`src/rtl/bmem_arbiter_pkg.sv`:
```
// Shared sizing, FSM state type and address helper for the bmem arbiter.
// Used by bmem_arbiter and bmem_arb_picker.
package bmem_arbiter_pkg;

  localparam int unsigned LINE_WIDTH       = 256;
  localparam int unsigned BEAT_WIDTH       = 64;
  localparam int unsigned BMEM_BEATS       = LINE_WIDTH / BEAT_WIDTH;
  localparam int unsigned LINE_OFFSET_BITS = 5;
  localparam int unsigned ADDR_WIDTH       = 32;
  localparam int unsigned NUM_PORTS        = 2;
  localparam int unsigned CNT_WIDTH        = $clog2(BMEM_BEATS);

  typedef enum logic [2:0] {
    IDLE,
    RD_REQ,
    RD_WAIT,
    WR_BURST,
    RESP
  } arb_state_t;

  // Clears the byte-in-line offset so every burst starts on a line boundary.
  function automatic logic [ADDR_WIDTH-1:0] line_align(input logic [ADDR_WIDTH-1:0] addr);
    return {addr[ADDR_WIDTH-1:LINE_OFFSET_BITS], {LINE_OFFSET_BITS{1'b0}}};
  endfunction

endpackage

```
`src/rtl/bmem_arb_picker.sv`:
```
// Winner select between the two cache ports, holding the last-grant pointer.
// BMEM_ARB_RR_EN defined: round-robin on ties; undefined: port 1 always wins ties.
module bmem_arb_picker
  import bmem_arbiter_pkg::*;
(
  input  logic                 clk,
  input  logic                 rst,
  input  logic [NUM_PORTS-1:0] rd_req,
  input  logic [NUM_PORTS-1:0] wr_req,
  input  logic                 take,
  output logic                 any_c,
  output logic                 winner_c
);

  logic [NUM_PORTS-1:0] req;

  assign req   = rd_req | wr_req;
  assign any_c = |req;

`ifdef BMEM_ARB_RR_EN
  logic last;

  // Reset to port 1 so that port 0 takes the first tie.
  always_ff @(posedge clk) begin
    if (rst) begin
      last <= 1'b1;
    end else if (take) begin
      last <= winner_c;
    end
  end

  assign winner_c = (req == 2'b11) ? ~last : req[1];
`else
  logic unused_rr;

  assign unused_rr = ^{clk, rst, take};
  assign winner_c  = req[1];
`endif

endmodule

```
`src/rtl/bmem_arbiter.sv`:
```
// Shares the single bmem port between icache (port 0) and dcache (port 1), one line at a time.
// Arbitration mode follows BMEM_ARB_RR_EN (see bmem_arb_picker); default build is fixed priority.
module bmem_arbiter
  import bmem_arbiter_pkg::*;
(
  input  logic                  clk,
  input  logic                  rst,
  input  logic [ADDR_WIDTH-1:0] dfp_addr  [NUM_PORTS],
  input  logic [NUM_PORTS-1:0]  dfp_read,
  input  logic [NUM_PORTS-1:0]  dfp_write,
  input  logic [LINE_WIDTH-1:0] dfp_wdata [NUM_PORTS],
  output logic [LINE_WIDTH-1:0] dfp_rdata,
  output logic [NUM_PORTS-1:0]  dfp_resp,
  output logic [ADDR_WIDTH-1:0] bmem_addr,
  output logic                  bmem_read,
  output logic                  bmem_write,
  output logic [BEAT_WIDTH-1:0] bmem_wdata,
  input  logic                  bmem_ready,
  input  logic [ADDR_WIDTH-1:0] bmem_raddr,
  input  logic [BEAT_WIDTH-1:0] bmem_rdata,
  input  logic                  bmem_rvalid
);

  localparam logic [CNT_WIDTH-1:0] LAST_BEAT = CNT_WIDTH'(BMEM_BEATS - 1);

  arb_state_t            state, state_d;
  logic [CNT_WIDTH-1:0]  cnt, cnt_d;
  logic                  port_q, port_d;
  logic [LINE_WIDTH-1:0] wdata_q, wdata_d;
  logic [ADDR_WIDTH-1:0] addr_d;
  logic                  read_d, write_d;
  logic [BEAT_WIDTH-1:0] bwdata_d;
  logic [NUM_PORTS-1:0]  resp_d;
  logic [LINE_WIDTH-1:0] rdata_d;
  logic                  take_c, any_c, winner_c;
  logic                  beat_hit_c;
  logic                  unused_bits;

  assign unused_bits = ^{bmem_raddr[LINE_OFFSET_BITS-1:0],
                         dfp_addr[0][LINE_OFFSET_BITS-1:0],
                         dfp_addr[1][LINE_OFFSET_BITS-1:0]};

  bmem_arb_picker u_picker (
    .clk      (clk),
    .rst      (rst),
    .rd_req   (dfp_read),
    .wr_req   (dfp_write),
    .take     (take_c),
    .any_c    (any_c),
    .winner_c (winner_c)
  );

  // Returned beat belongs to the outstanding line only if its line address matches.
  assign beat_hit_c = bmem_rvalid &&
                      (bmem_raddr[ADDR_WIDTH-1:LINE_OFFSET_BITS] == bmem_addr[ADDR_WIDTH-1:LINE_OFFSET_BITS]);

  always_comb begin
    state_d  = state;
    cnt_d    = cnt;
    port_d   = port_q;
    wdata_d  = wdata_q;
    addr_d   = bmem_addr;
    read_d   = 1'b0;
    write_d  = 1'b0;
    bwdata_d = bmem_wdata;
    resp_d   = '0;
    rdata_d  = dfp_rdata;
    take_c   = 1'b0;
    unique case (state)
      IDLE: begin
        if (any_c) begin
          take_c  = 1'b1;
          port_d  = winner_c;
          addr_d  = line_align(dfp_addr[winner_c]);
          wdata_d = dfp_wdata[winner_c];
          cnt_d   = '0;
          // A port raising read and write together is treated as a write.
          if (dfp_write[winner_c]) begin
            state_d  = WR_BURST;
            write_d  = 1'b1;
            bwdata_d = dfp_wdata[winner_c][BEAT_WIDTH-1:0];
          end else begin
            state_d = RD_REQ;
            read_d  = 1'b1;
          end
        end
      end
      RD_REQ: begin
        if (bmem_ready) begin
          state_d = RD_WAIT;
        end else begin
          read_d = 1'b1;
        end
      end
      RD_WAIT: begin
        if (beat_hit_c) begin
          rdata_d[32'(cnt) * BEAT_WIDTH +: BEAT_WIDTH] = bmem_rdata;
          cnt_d = cnt + CNT_WIDTH'(1);
          if (cnt == LAST_BEAT) begin
            state_d        = RESP;
            resp_d[port_q] = 1'b1;
          end
        end
      end
      WR_BURST: begin
        write_d = 1'b1;
        if (bmem_ready) begin
          cnt_d    = cnt + CNT_WIDTH'(1);
          bwdata_d = wdata_q[32'(cnt_d) * BEAT_WIDTH +: BEAT_WIDTH];
          if (cnt == LAST_BEAT) begin
            state_d        = RESP;
            write_d        = 1'b0;
            resp_d[port_q] = 1'b1;
          end
        end
      end
      RESP: begin
        state_d = IDLE;
      end
      default: begin
        state_d = IDLE;
      end
    endcase
  end

  always_ff @(posedge clk) begin
    if (rst) begin
      state      <= IDLE;
      cnt        <= '0;
      port_q     <= 1'b0;
      wdata_q    <= '0;
      bmem_addr  <= '0;
      bmem_read  <= 1'b0;
      bmem_write <= 1'b0;
      bmem_wdata <= '0;
      dfp_resp   <= '0;
      dfp_rdata  <= '0;
    end else begin
      state      <= state_d;
      cnt        <= cnt_d;
      port_q     <= port_d;
      wdata_q    <= wdata_d;
      bmem_addr  <= addr_d;
      bmem_read  <= read_d;
      bmem_write <= write_d;
      bmem_wdata <= bwdata_d;
      dfp_resp   <= resp_d;
      dfp_rdata  <= rdata_d;
    end
  end

  always_ff @(posedge clk) begin
    if (!rst) begin
      assert (!(|(dfp_read & dfp_write)))
        else $error("bmem_arbiter: a port raised dfp_read and dfp_write together");
    end
  end

endmodule

```
`config.mk`:
```
export PLATFORM = ihp-sg13g2
export DESIGN_NAME = bmem_arbiter
export DESIGN_NICKNAME = d
export VERILOG_FILES = /design/src/rtl/bmem_arbiter_pkg.sv /design/src/rtl/bmem_arb_picker.sv /design/src/rtl/bmem_arbiter.sv
export SDC_FILE = /design/constraint.sdc
export NUM_CORES = 1
export LEC_CHECK = 0
export ABC_CLOCK_PERIOD_IN_PS = 1530
export CORE_AREA = 18 18 400 403
export DETAILED_ROUTE_END_ITERATION = 6
export DIE_AREA = 0 0 418 421
export DONT_BUFFER_PORTS = 1
export PLACE_DENSITY_LB_ADDON = 0.05
export SYNTH_ARGS = -nofsm -noshare
export SYNTH_HDL_FRONTEND = slang
export SYNTH_SLANG_ARGS = --single-unit
```
`constraint.sdc`:
```
create_clock -name clk -period 1.53 [get_ports clk]
set_input_delay 0.0765 -clock clk [delete_from_list [all_inputs] [get_ports clk]]
set_output_delay 0.0765 -clock clk [all_outputs]
set_load 0.05 [all_outputs]
```
# == Word-level counts from Yosys, hierarchy flattened ==
# Cells that the tools add are included.
# W data, S select, Z words.
# totals
ff_bits,613
output_inout_bits,356
# classes
addsub,2
n_lt_le_gt_ge,4
n_eq_ne,10
shifts,3
n_mux,39
bitwise_logic,2
reduce_logical,11
# ops
operator,n
$mux W256,3
$bwmux W256,1
$shift A64 B34 Y256 const A,1
$shiftx A256 B9 Y64,1
$shiftx A64 B34 Y256,1
$mux W64,3
$pmux W64 S2,1
$mux W32,3
$neg A8 Y34,1
$eq A27 B27 Y1,1
$mux W3,5
$mux W2,7
$pmux W3 S4,1
$reduce_and A4 Y1,3
$mux W1,10
$ne A2 B2 Y1 const B,5
$eq A3 B2 Y1 const B,2
$pmux W2 S3,1
$lt A1 B2 Y1 const B,2
$pmux W1 S2,2
$pmux W2 S2,1
$reduce_and A2 Y1,2
$eq A3 B1 Y1 const B,1
$logic_not A3 Y1,1
11 further kinds,12

# == Logic depth before layout (Yosys ltp) ==
# Gate-level depths: netlist of the first run.
# logic_depth
depth_word,8
mapped_depth,10
mapped_depth_nobuf,7

# == By module ==
# A second synthesis of the first run with hierarchy kept.
# hier_totals
cells_unflattened,3594
hier_area_um2,59737.3
# by_module_without_submodules
mod,n_inst,cells_each,area_each_um2,seq_area_each_um2
bmem_arbiter,1,3592,59711.9,30030.1
bmem_arb_picker,1,2,25.4,0.0

# == Least setup slack after synthesis of the first run ==
# Ideal clock, no wire load.
# synth_timing
path_kind,register to register
startpoint,register bmem_addr[9]
endpoint,register dfp_rdata[10]
setup_time_ns,0.124
arrival_time_ns,1.543
required_time_ns,1.406
slack_ns,-0.137
path_stages_with_launch,11
path_buffers,3
cell_sequence,dfrbpq_1 -> xnor2_1 -> and4_1 -> nand4_1 -> nor4_2 -> buf_8 -> nand2_2 -> buf_16 -> buf_16 -> mux2_1 -> nor2b_1
# synth_between
elab_chain_len,3
# synth_rtl
element,line_no,rtl
from (decl),bmem_arbiter.sv:14,"output logic [ADDR_WIDTH-1:0] bmem_addr,"
from (signal assigned),bmem_arbiter.sv:143,bmem_addr <= addr_d;
$eq A27 B27 Y1,bmem_arbiter.sv:55,(bmem_raddr[ADDR_WIDTH-1:LINE_OFFSET_BITS] == bmem_addr[ADDR_WIDTH-1:LINE_OFFSET_BITS]);
$logic_and A1 B1 Y1,bmem_arbiter.sv:54,assign beat_hit_c = bmem_rvalid &&
$reduce_and A2 Y1 (no line),--,
to (signal assigned),bmem_arbiter.sv:148,dfp_rdata <= rdata_d;
to (decl),bmem_arbiter.sv:12,"output logic [LINE_WIDTH-1:0] dfp_rdata,"
# No other way between the ends.
# A chain may end at the register's enable or synchronous reset.

# == Final worst setup path of the first run ==
# layout_timing
startpoint,register bmem_addr[19]
endpoint,register dfp_rdata[38]
# Same word-level chain as after synthesis.

==> impl_results.md, run 1 <==
* Post-synth top flop: dfrbpq_1
* PwrDens at roughly 560 mW/mm²
* Netlist cell types at 40
* Fin cells at 4587
* Failing checks: negative hold slack, max-fanout violations, negative setup slack
* Global Route Usage Sum at 12.05%
* Seq cells post-synth at 613
* Max-fanout violation count at 1
* Clk slew on worst S/H paths at roughly 0.030 ns
* Worst setup margin at -0.1702 ns
* Area of the multi-input gates at 0.02583 mm²
* Largest net degree at the start of global routing at about 520
* P_leak at ~4700 nW
* Clock tree root buffer cell: buf_16
* CP max stage delay at roughly 0.18 ns
* Worst Setup SP: bmem_addr[19]$_SDFFE_PP0P_
* Avg Inst Size Synth at 18.52 µm²
* Mapped Cells at 3133
* RD Place Congestion at just under 0.7
* Area of the mapped netlist at between 0.05 and 0.06 mm²
* Worst min path class: in -> reg
* Crit Path Max Fanout at 5
* Antenna Nets Post-Route at 0
* Number of global-route vias before repair at 27800
* TritonCTS Buffers at 94
* Synth Warn # at 1
* Reg area at ~0.03 mm²
* Crit. End Element: register
* Worst Reg2Reg Path Length in Cells at 13
* Via Count at ~26000
* Max IR drop VDD at 15.66 mV
* Number of I/O pins at between 1000 and 1500
* Critical path capture point: dfp_rdata[38]$_SDFFE_PP0P_
* Tot Pwr at between 40 and 50 mW
* Startpoint class of the critical path: register
* Dpl cells at 3928
* Minimum hold slack at -0.1519 ns
* Ant diodes at 0
* Die Width at around 420 µm
* Initial antenna violation count at 1
* Worst r2r src: bmem_addr[19]$_SDFFE_PP0P_
* First-pass GRT wire length at around 240000 µm
* RSZ-0062 raised after global routing: yes
* DIE AREA at roughly 0.18 mm²
* Sequential-to-total area share from yosys stat at between 50% and 60%
* Run status: finished, violations left
* Crit path time final at 1.700 ns
* Count of pins over their slew limit at 0
* Post-DP HPWL at between 100000 and 150000 µm
* Clock Path Buffers at 3
* Crit path arrival time at approximately 1.9 ns
* Max Clk Rate at about 0.59 GHz
* Worst path cell trace: xor2_1 -> nor4_2 -> buf_2 -> nand4_1 -> buf_4 -> nor4_2 -> buf_2 -> nand2_2 -> buf_8 -> buf_16 -> buf_16 -> mux2_1 -> and2_1
* H-tree Lvls at 4
* CP max-delay cell: dfrbpq_2
* Hold Vio Cnt, Final at 54
* Critical setup path kind: reg -> reg
* CTS tree: done
* Port bufs at 0
* Max-Cap Viols at 0
* Post-Route Skew at between 0.01 and 0.015 ns
* R2r setup slk at -0.17 ns
* DIE HEIGHT at 421 µm
* 1st-pass router iterations at 7
* Req. time, crit path at between 1.5 and 2 ns
* Post-route clock period utilization at 111.1%
* Rel. slew slack at 72.00%
* P&R area growth vs syn at 40.20%
* WL final at ~170000 µm
* Initial Util at 39.83%
* Setup violators final at about 260
* Share of layout cells above drive strength 1 at around 17%
* Core region area at 0.1457 mm²
* # Taps at 0
* Worst skew pair latency at approximately 0.35 ns
* Initial DRC count at roughly 1300
* WL/cell at approximately 37 µm
* Filler instances at about 7500
* Slew @ Worst Pin at roughly 0.7 ns
* DRC at 0
* Row count at between 100 and 150
* Clock sink count at approximately 610
* Vias per cell at between 5 and 6
* Final nets at ~5300
* GR Overflow Total at 0
* Reg-to-reg critical path endpoint: dfp_rdata[38]$_SDFFE_PP0P_
## logic make-up (layout without fill, tap and decap cells)
group / count (synthesis) / in the layout / share of synthesized area (%)
AO/OA/AOI/OAI: 245 / 245 / 4.408
XOR/XNOR: 27 / 27 / 0.6753
buffers and inverters: 265 / 1103 / 5.368
flip-flops: 613 / 613 / 51.75
multiplexers: 475 / 475 / 17.06
other: 2 / 618 / 0.02501
AND/OR/NAND/NOR: 1506 / 1506 / 20.71
## timing repair
item | CTS | global route
setup buffers | 23 | 18
gates resized for setup | 330 | 90
endpoints found under the setup margin | 303 | 497
endpoints found under the hold margin | 489 | 14
hold buffers | 518 | 5
pin swaps | 230 | 28
gates cloned | 0 | 0
## cell type report
| class | instances | area share, % |
|---|---|---|
| Sequential cell | 613 | 36.96 |
| Multi-Input combinational cell | 2253 | 31.74 |
| Timing Repair Buffer | 1003 | 20.33 |
| Tie cell | 618 | 5.513 |
| Clock buffer | 98 | 5.437 |
| Inverter | 2 | 0.02007 |
## how the worst min path moves through the flow
| stage | from | to | slack (ns) | cells after the start |
|---|---|---|---|---|
| after floorplan | bmem_rdata[3] | dfp_rdata[195]$_SDFFE_PP0P_ | 0.18 | 2 |
| after global placement | bmem_rdata[13] | dfp_rdata[205]$_SDFFE_PP0P_ | 0.18 | 2 |
| after detailed placement | bmem_rdata[56] | dfp_rdata[248]$_SDFFE_PP0P_ | 0.19 | 2 |
| after CTS | bmem_rdata[46] | dfp_rdata[110]$_SDFFE_PP0P_ | -0.27 | 2 |
| after global routing | bmem_rdata[60] | dfp_rdata[124]$_SDFFE_PP0P_ | -0.23 | 2 |
| final | bmem_rdata[60] | dfp_rdata[124]$_SDFFE_PP0P_ | -0.15 | 2 |
## layout by cell type (no fill, tap or decap), types with 96 or more instances in the layout
cell,instances
tiehi,613
nor2_1,611
dfrbpq_1,592
dlygate4sd3_1,522
mux2_1,407
nor3_1,308
nand2_2,267
buf_1,214
nand2_1,207
buf_16,165
a21oi_1,154
buf_8,96
## Yosys cell counts (20+ instances only)
cell,number,area [µm²]
a21oi_1,181,1642
a21oi_2,60,870.9
and2_1,42,381.0
buf_1,137,994.3
buf_2,62,562.5
buf_4,27,391.9
buf_8,20,471.7
dfrbpq_1,613,30030
mux2_1,407,7385
mux4_1,64,2439
nand2_1,412,2990
nand2_2,62,675.0
nor2_1,617,4478
nor2b_1,30,272.2
nor3_1,308,2794
xor2_1,20,290.3
## critical path: cells and delay by family (launching register included)
kind                      cells  cell delay, ns
buffers and inverters         6            0.64
and+or+nand+nor               5            0.52
muxes                         1            0.14
xor gates and xnor gates      1            0.11
DFF                           1            0.18
## state kept, by name, summed over array words and instances, names as in the netlist
name,flops
bmem_addr,27
bmem_read,1
bmem_wdata,64
bmem_write,1
cnt,2
dfp_rdata,256
dfp_resp,2
port_q,1
state,3
wdata_q,256
## metal layers
layer	up-vias	GRT usage (%)	wire length, µm	share of wire (%)
Metal5	-	0	37	0.022
Metal4	6	0.4917	4385	2.6
Metal3	475	20.10	78120	46
Metal2	12450	28.48	87690	52
Metal1	13430	-	-	-
## stage by stage
step	util (%)	hold slack (ns)	worst slack, ns	cell area, µm²	setup TNS (ns)
after floorplan	-	0.1811	0.004130	62540	0
after global placement	44.69	0.1846	-0.2615	65100	-59.76
after detailed placement	44.70	0.1874	-0.4537	65120	-91.72
after CTS	55.39	-0.2672	-0.1937	80690	-38.82
after global routing	55.85	-0.2287	-0.3097	81360	-63.31
final	55.85	-0.1519	-0.1702	81360	-29.57
## power by group
part / switching (mW) / internal [mW]
sequential: 1.03 / 23.6
clock: 4.95 / 9.25
combinational: 3.31 / 3.70
total: 9.29 / 36.6
Power figures use the tool's default switching activity.
==> run 2, diff against run 1 <==
- ABC_CLOCK_PERIOD_IN_PS: 1530 -> 2150
- TNS_END_PERCENT: default -> 1
- clock period: 1.53 -> 2.15 ns (I/O delays scaled with it)
==> run 2 against run 1 <==
  * The flow finishes with violations (negative hold slack, max-fanout violations)
  * First-iteration DRC count down 2.5%
  * Count of clock-buffer cells in the layout unchanged
  * Non-clock buffer count down 207
  * Core utilization down 4.3 points
  * Via count down 4.5%
  * Die area unchanged
  * Clock power down 29%
  * Sequential share of layout area up 3.0 points
==> impl_results.md, run 2 (same netlist as run 1, synthesis figures left out) <==
* Initial Util at 39.83% (unchanged)
* CTS tree: done
* Hold Vio Cnt, Final at 96 (+78%)
* Commonest non-fill, non-tap cell in the layout: nor2_1
* P&R area growth vs syn at 29.38%
* Final Util at 51.54% (-4.3 points)
* GR Overflow Total at 0 (unchanged)
* Die Width at 418 µm (unchanged)
* Final nets at 5058 (-3.9%)
* Crit path arrival time at 2.12 ns (+0.20 ns)
* Crit path time final at between 1.5 and 2 ns
* Count of pins over their slew limit at 0 (unchanged)
* Req. time, crit path at 2.33 ns (+0.58 ns)
* P_leak at 4956 nW (+5.2%)
* DIE HEIGHT at 421 µm (unchanged)
* Largest net degree at the start of global routing at 542 (+3.4%)
* Final instance area at 0.07509 mm² (-7.7%)
* CP bufs+invs at 13 (+7)
* TNS Setup at 0 ns (+29.57 ns)
* Cell mode on critical path: buf_16
* RSZ-0062 raised after global routing: no
* Port bufs at 0 (unchanged)
* Tot Pwr at 32.17 mW (-30%)
* Top Registers: dfp_rdata (256), wdata_q (256), bmem_wdata (64)
* Global Route Usage Sum at 11.27% (-0.78 points)
* Minimum hold slack at -0.07704 ns (+0.07491 ns)
* Post-Route Skew at 0.01554 ns (+0.0009814 ns)
* Clk slew on worst S/H paths at 0.03 ns (about the same)
* CP max-delay cell: dlygate4sd3_1
* H-tree Lvls at 4 (unchanged)
* Max-fanout violation count at 1 (unchanged)
* Worst skew pair latency at 0.35 ns (about the same)
* First-pass GRT wire length at 224300 µm (-6.0%)
* Crit. End Element: register
* Failing checks: negative hold slack, max-fanout violations
* DIE AREA at 0.1760 mm² (unchanged)
* Max Clk Rate at a little over 0.5 GHz
* Clock sink count at 613 (unchanged)
* CP top delay family: buffers and inverters
* PwrDens at 428.4 mW/mm² (-24%)
* Row count at 101 (unchanged)
* CP max stage delay at 0.38 ns (+0.20 ns)
* DP Area at 0.06356 mm² (-2.4%)
* Dpl cells at 3845 (-2.1%)
* Number of global-route vias before repair at 26610 (-4.3%)
* Worst path cell trace: or2_1 -> buf_16 -> buf_16 -> buf_16 -> buf_16 -> buf_16 -> buf_16 -> buf_8 -> buf_8 -> buf_8 -> buf_4 -> buf_4 -> buf_1 -> mux2_1 -> dlygate4sd3_1 -> nor2_1 -> nor3_1
* Startpoint class of the critical path: primary input
* Initial antenna violation count at 0 (-1)
* Clock tree root buffer cell: buf_16
* Max-Cap Viols at 0 (unchanged)
* TritonCTS Buffers at 94 (unchanged)
* Vias per cell at 5.743 (about the same)
* Antenna Nets Post-Route at 0 (unchanged)
* Number of I/O pins at 1036 (unchanged)
* RD Place Congestion at 0.6542 (-3.3%)
* Clock Path Buffers at 3 (unchanged)
* Share of layout cells above drive strength 1 at 8.630% (-8.1 points)
* Rel. slew slack at 65.88% (-6.1 points)
* Core region area at 0.1457 mm² (unchanged)
* Initial DRC count at 1311 (-2.5%)
* Via Count at 25160 (-4.5%)
* # Taps at 0 (unchanged)
* Worst min path class: in -> reg
* WL/cell at 36.24 µm (-2.3%)
* Post-route clock period utilization at 90.44%
* Fin cells at 4380 (-4.5%)
* Critical setup path kind: in -> reg
* DRC at 0 (unchanged)
* Run status: finished, violations left
* Crit Path Max Fanout at 8 (+3)
* Post-DP HPWL at 122500 µm (-4.0%)
* Slew @ Worst Pin at 0.8556 ns (+0.1535 ns)
* Post-CTS Setup Bufs at 0 (-100%)
* 1st-pass router iterations at 5 (-2)
* WL final at 158700 µm (-6.7%)
* Max IR drop VDD at 12.98 mV (-17%)
* Ant diodes at 0 (unchanged)
* Leading cell types in the layout, fill and taps excluded: 617 x nor2_1, 613 x dfrbpq_1, 613 x tiehi
* Setup violators final at 0 (-100%)
[run 2: cell types whose count changed in the layout (fill, tap and decap cells not counted), moves of 6 or more]
cell	change
a21oi_1	+26
nor2_1	+6
dfrbpq_2	-21
a21oi_2	-26
nor2_2	-6
nand2_2	-205
buf_4	-6
nand2_1	+205
buf_8	-44
dfrbpq_1	+21
buf_16	-57
dlygate4sd3_1	-90
buf_2	-17
buf_1	+8
[run 2: timing repair]
action                                  4_1_cts  5_1_grt
gates resized for setup                       0        3
hold buffers                                427        5
endpoints found under the hold margin       442        3
endpoints found under the setup margin        0       12
[run 2: through the flow]
stage,hold slack (ns),setup WS (ns)
finish,-0.07704,0.2056
global route,0.0008818,0.01107
CTS,0.0003421,0.02594
detailed placement,0.2175,0.05154
global placement,0.2167,0.1423
floorplan,0.2121,0.4827
[run 2: power by group]
part | total, mW | switching (mW) | internal, mW
Sequential | 17.6 | 0.747 | 16.8
Combinational | 4.49 | 2.20 | 2.28
Clock | 10.1 | 3.53 | 6.59
Total | 32.2 | 6.48 | 25.7
[run 2: worst paths after layout]
path,start,to,cells after the start,slack [ns]
worst max-delay path,dfp_read[1],wdata_q[216]$_SDFFE_PP0P_,17,0.21
worst min-delay path,rst,bmem_addr[12]$_SDFFE_PP0P_,1,-0.08
worst max register to register,bmem_addr[25]$_SDFFE_PP0P_,dfp_rdata[84]$_SDFFE_PP0P_,12,0.22
worst min register to register,port_q$_SDFFE_PP0P_,dfp_resp[0]$_SDFF_PP0_,1,0.26
[run 2: cell type report]
type | instances | area, µm²
fill | 7927 | 70600
clock buffer | 98 | 4424
inverter | 2 | 16.33
multi-input combinational | 2253 | 24880
tie | 618 | 4485
timing repair buffer | 796 | 11250
sequential | 613 | 30030
[run 2: worst reg2reg max path, delay by kind of cell, from the launching register on]
kind                      cells  stage delay (ns)
AOI/OAI and AO/OA             1             0.08
xor gates and xnor gates      1             0.12
and+or+nand+nor               5             0.81
buffers and inverters         5             0.58
DFF                           1             0.19
[run 2: per-layer routing]
| layer | GRT usage [%] | vias to the layer above | routed length, µm |
|---|---|---|---|
| Metal3 | 18.69 | 408 | 73010 |
| Metal5 | 0 | - | 5 |
| Metal4 | 0.1330 | 2 | 3741 |
| Metal1 | - | 13000 | - |
| Metal2 | 27.08 | 11750 | 81980 |
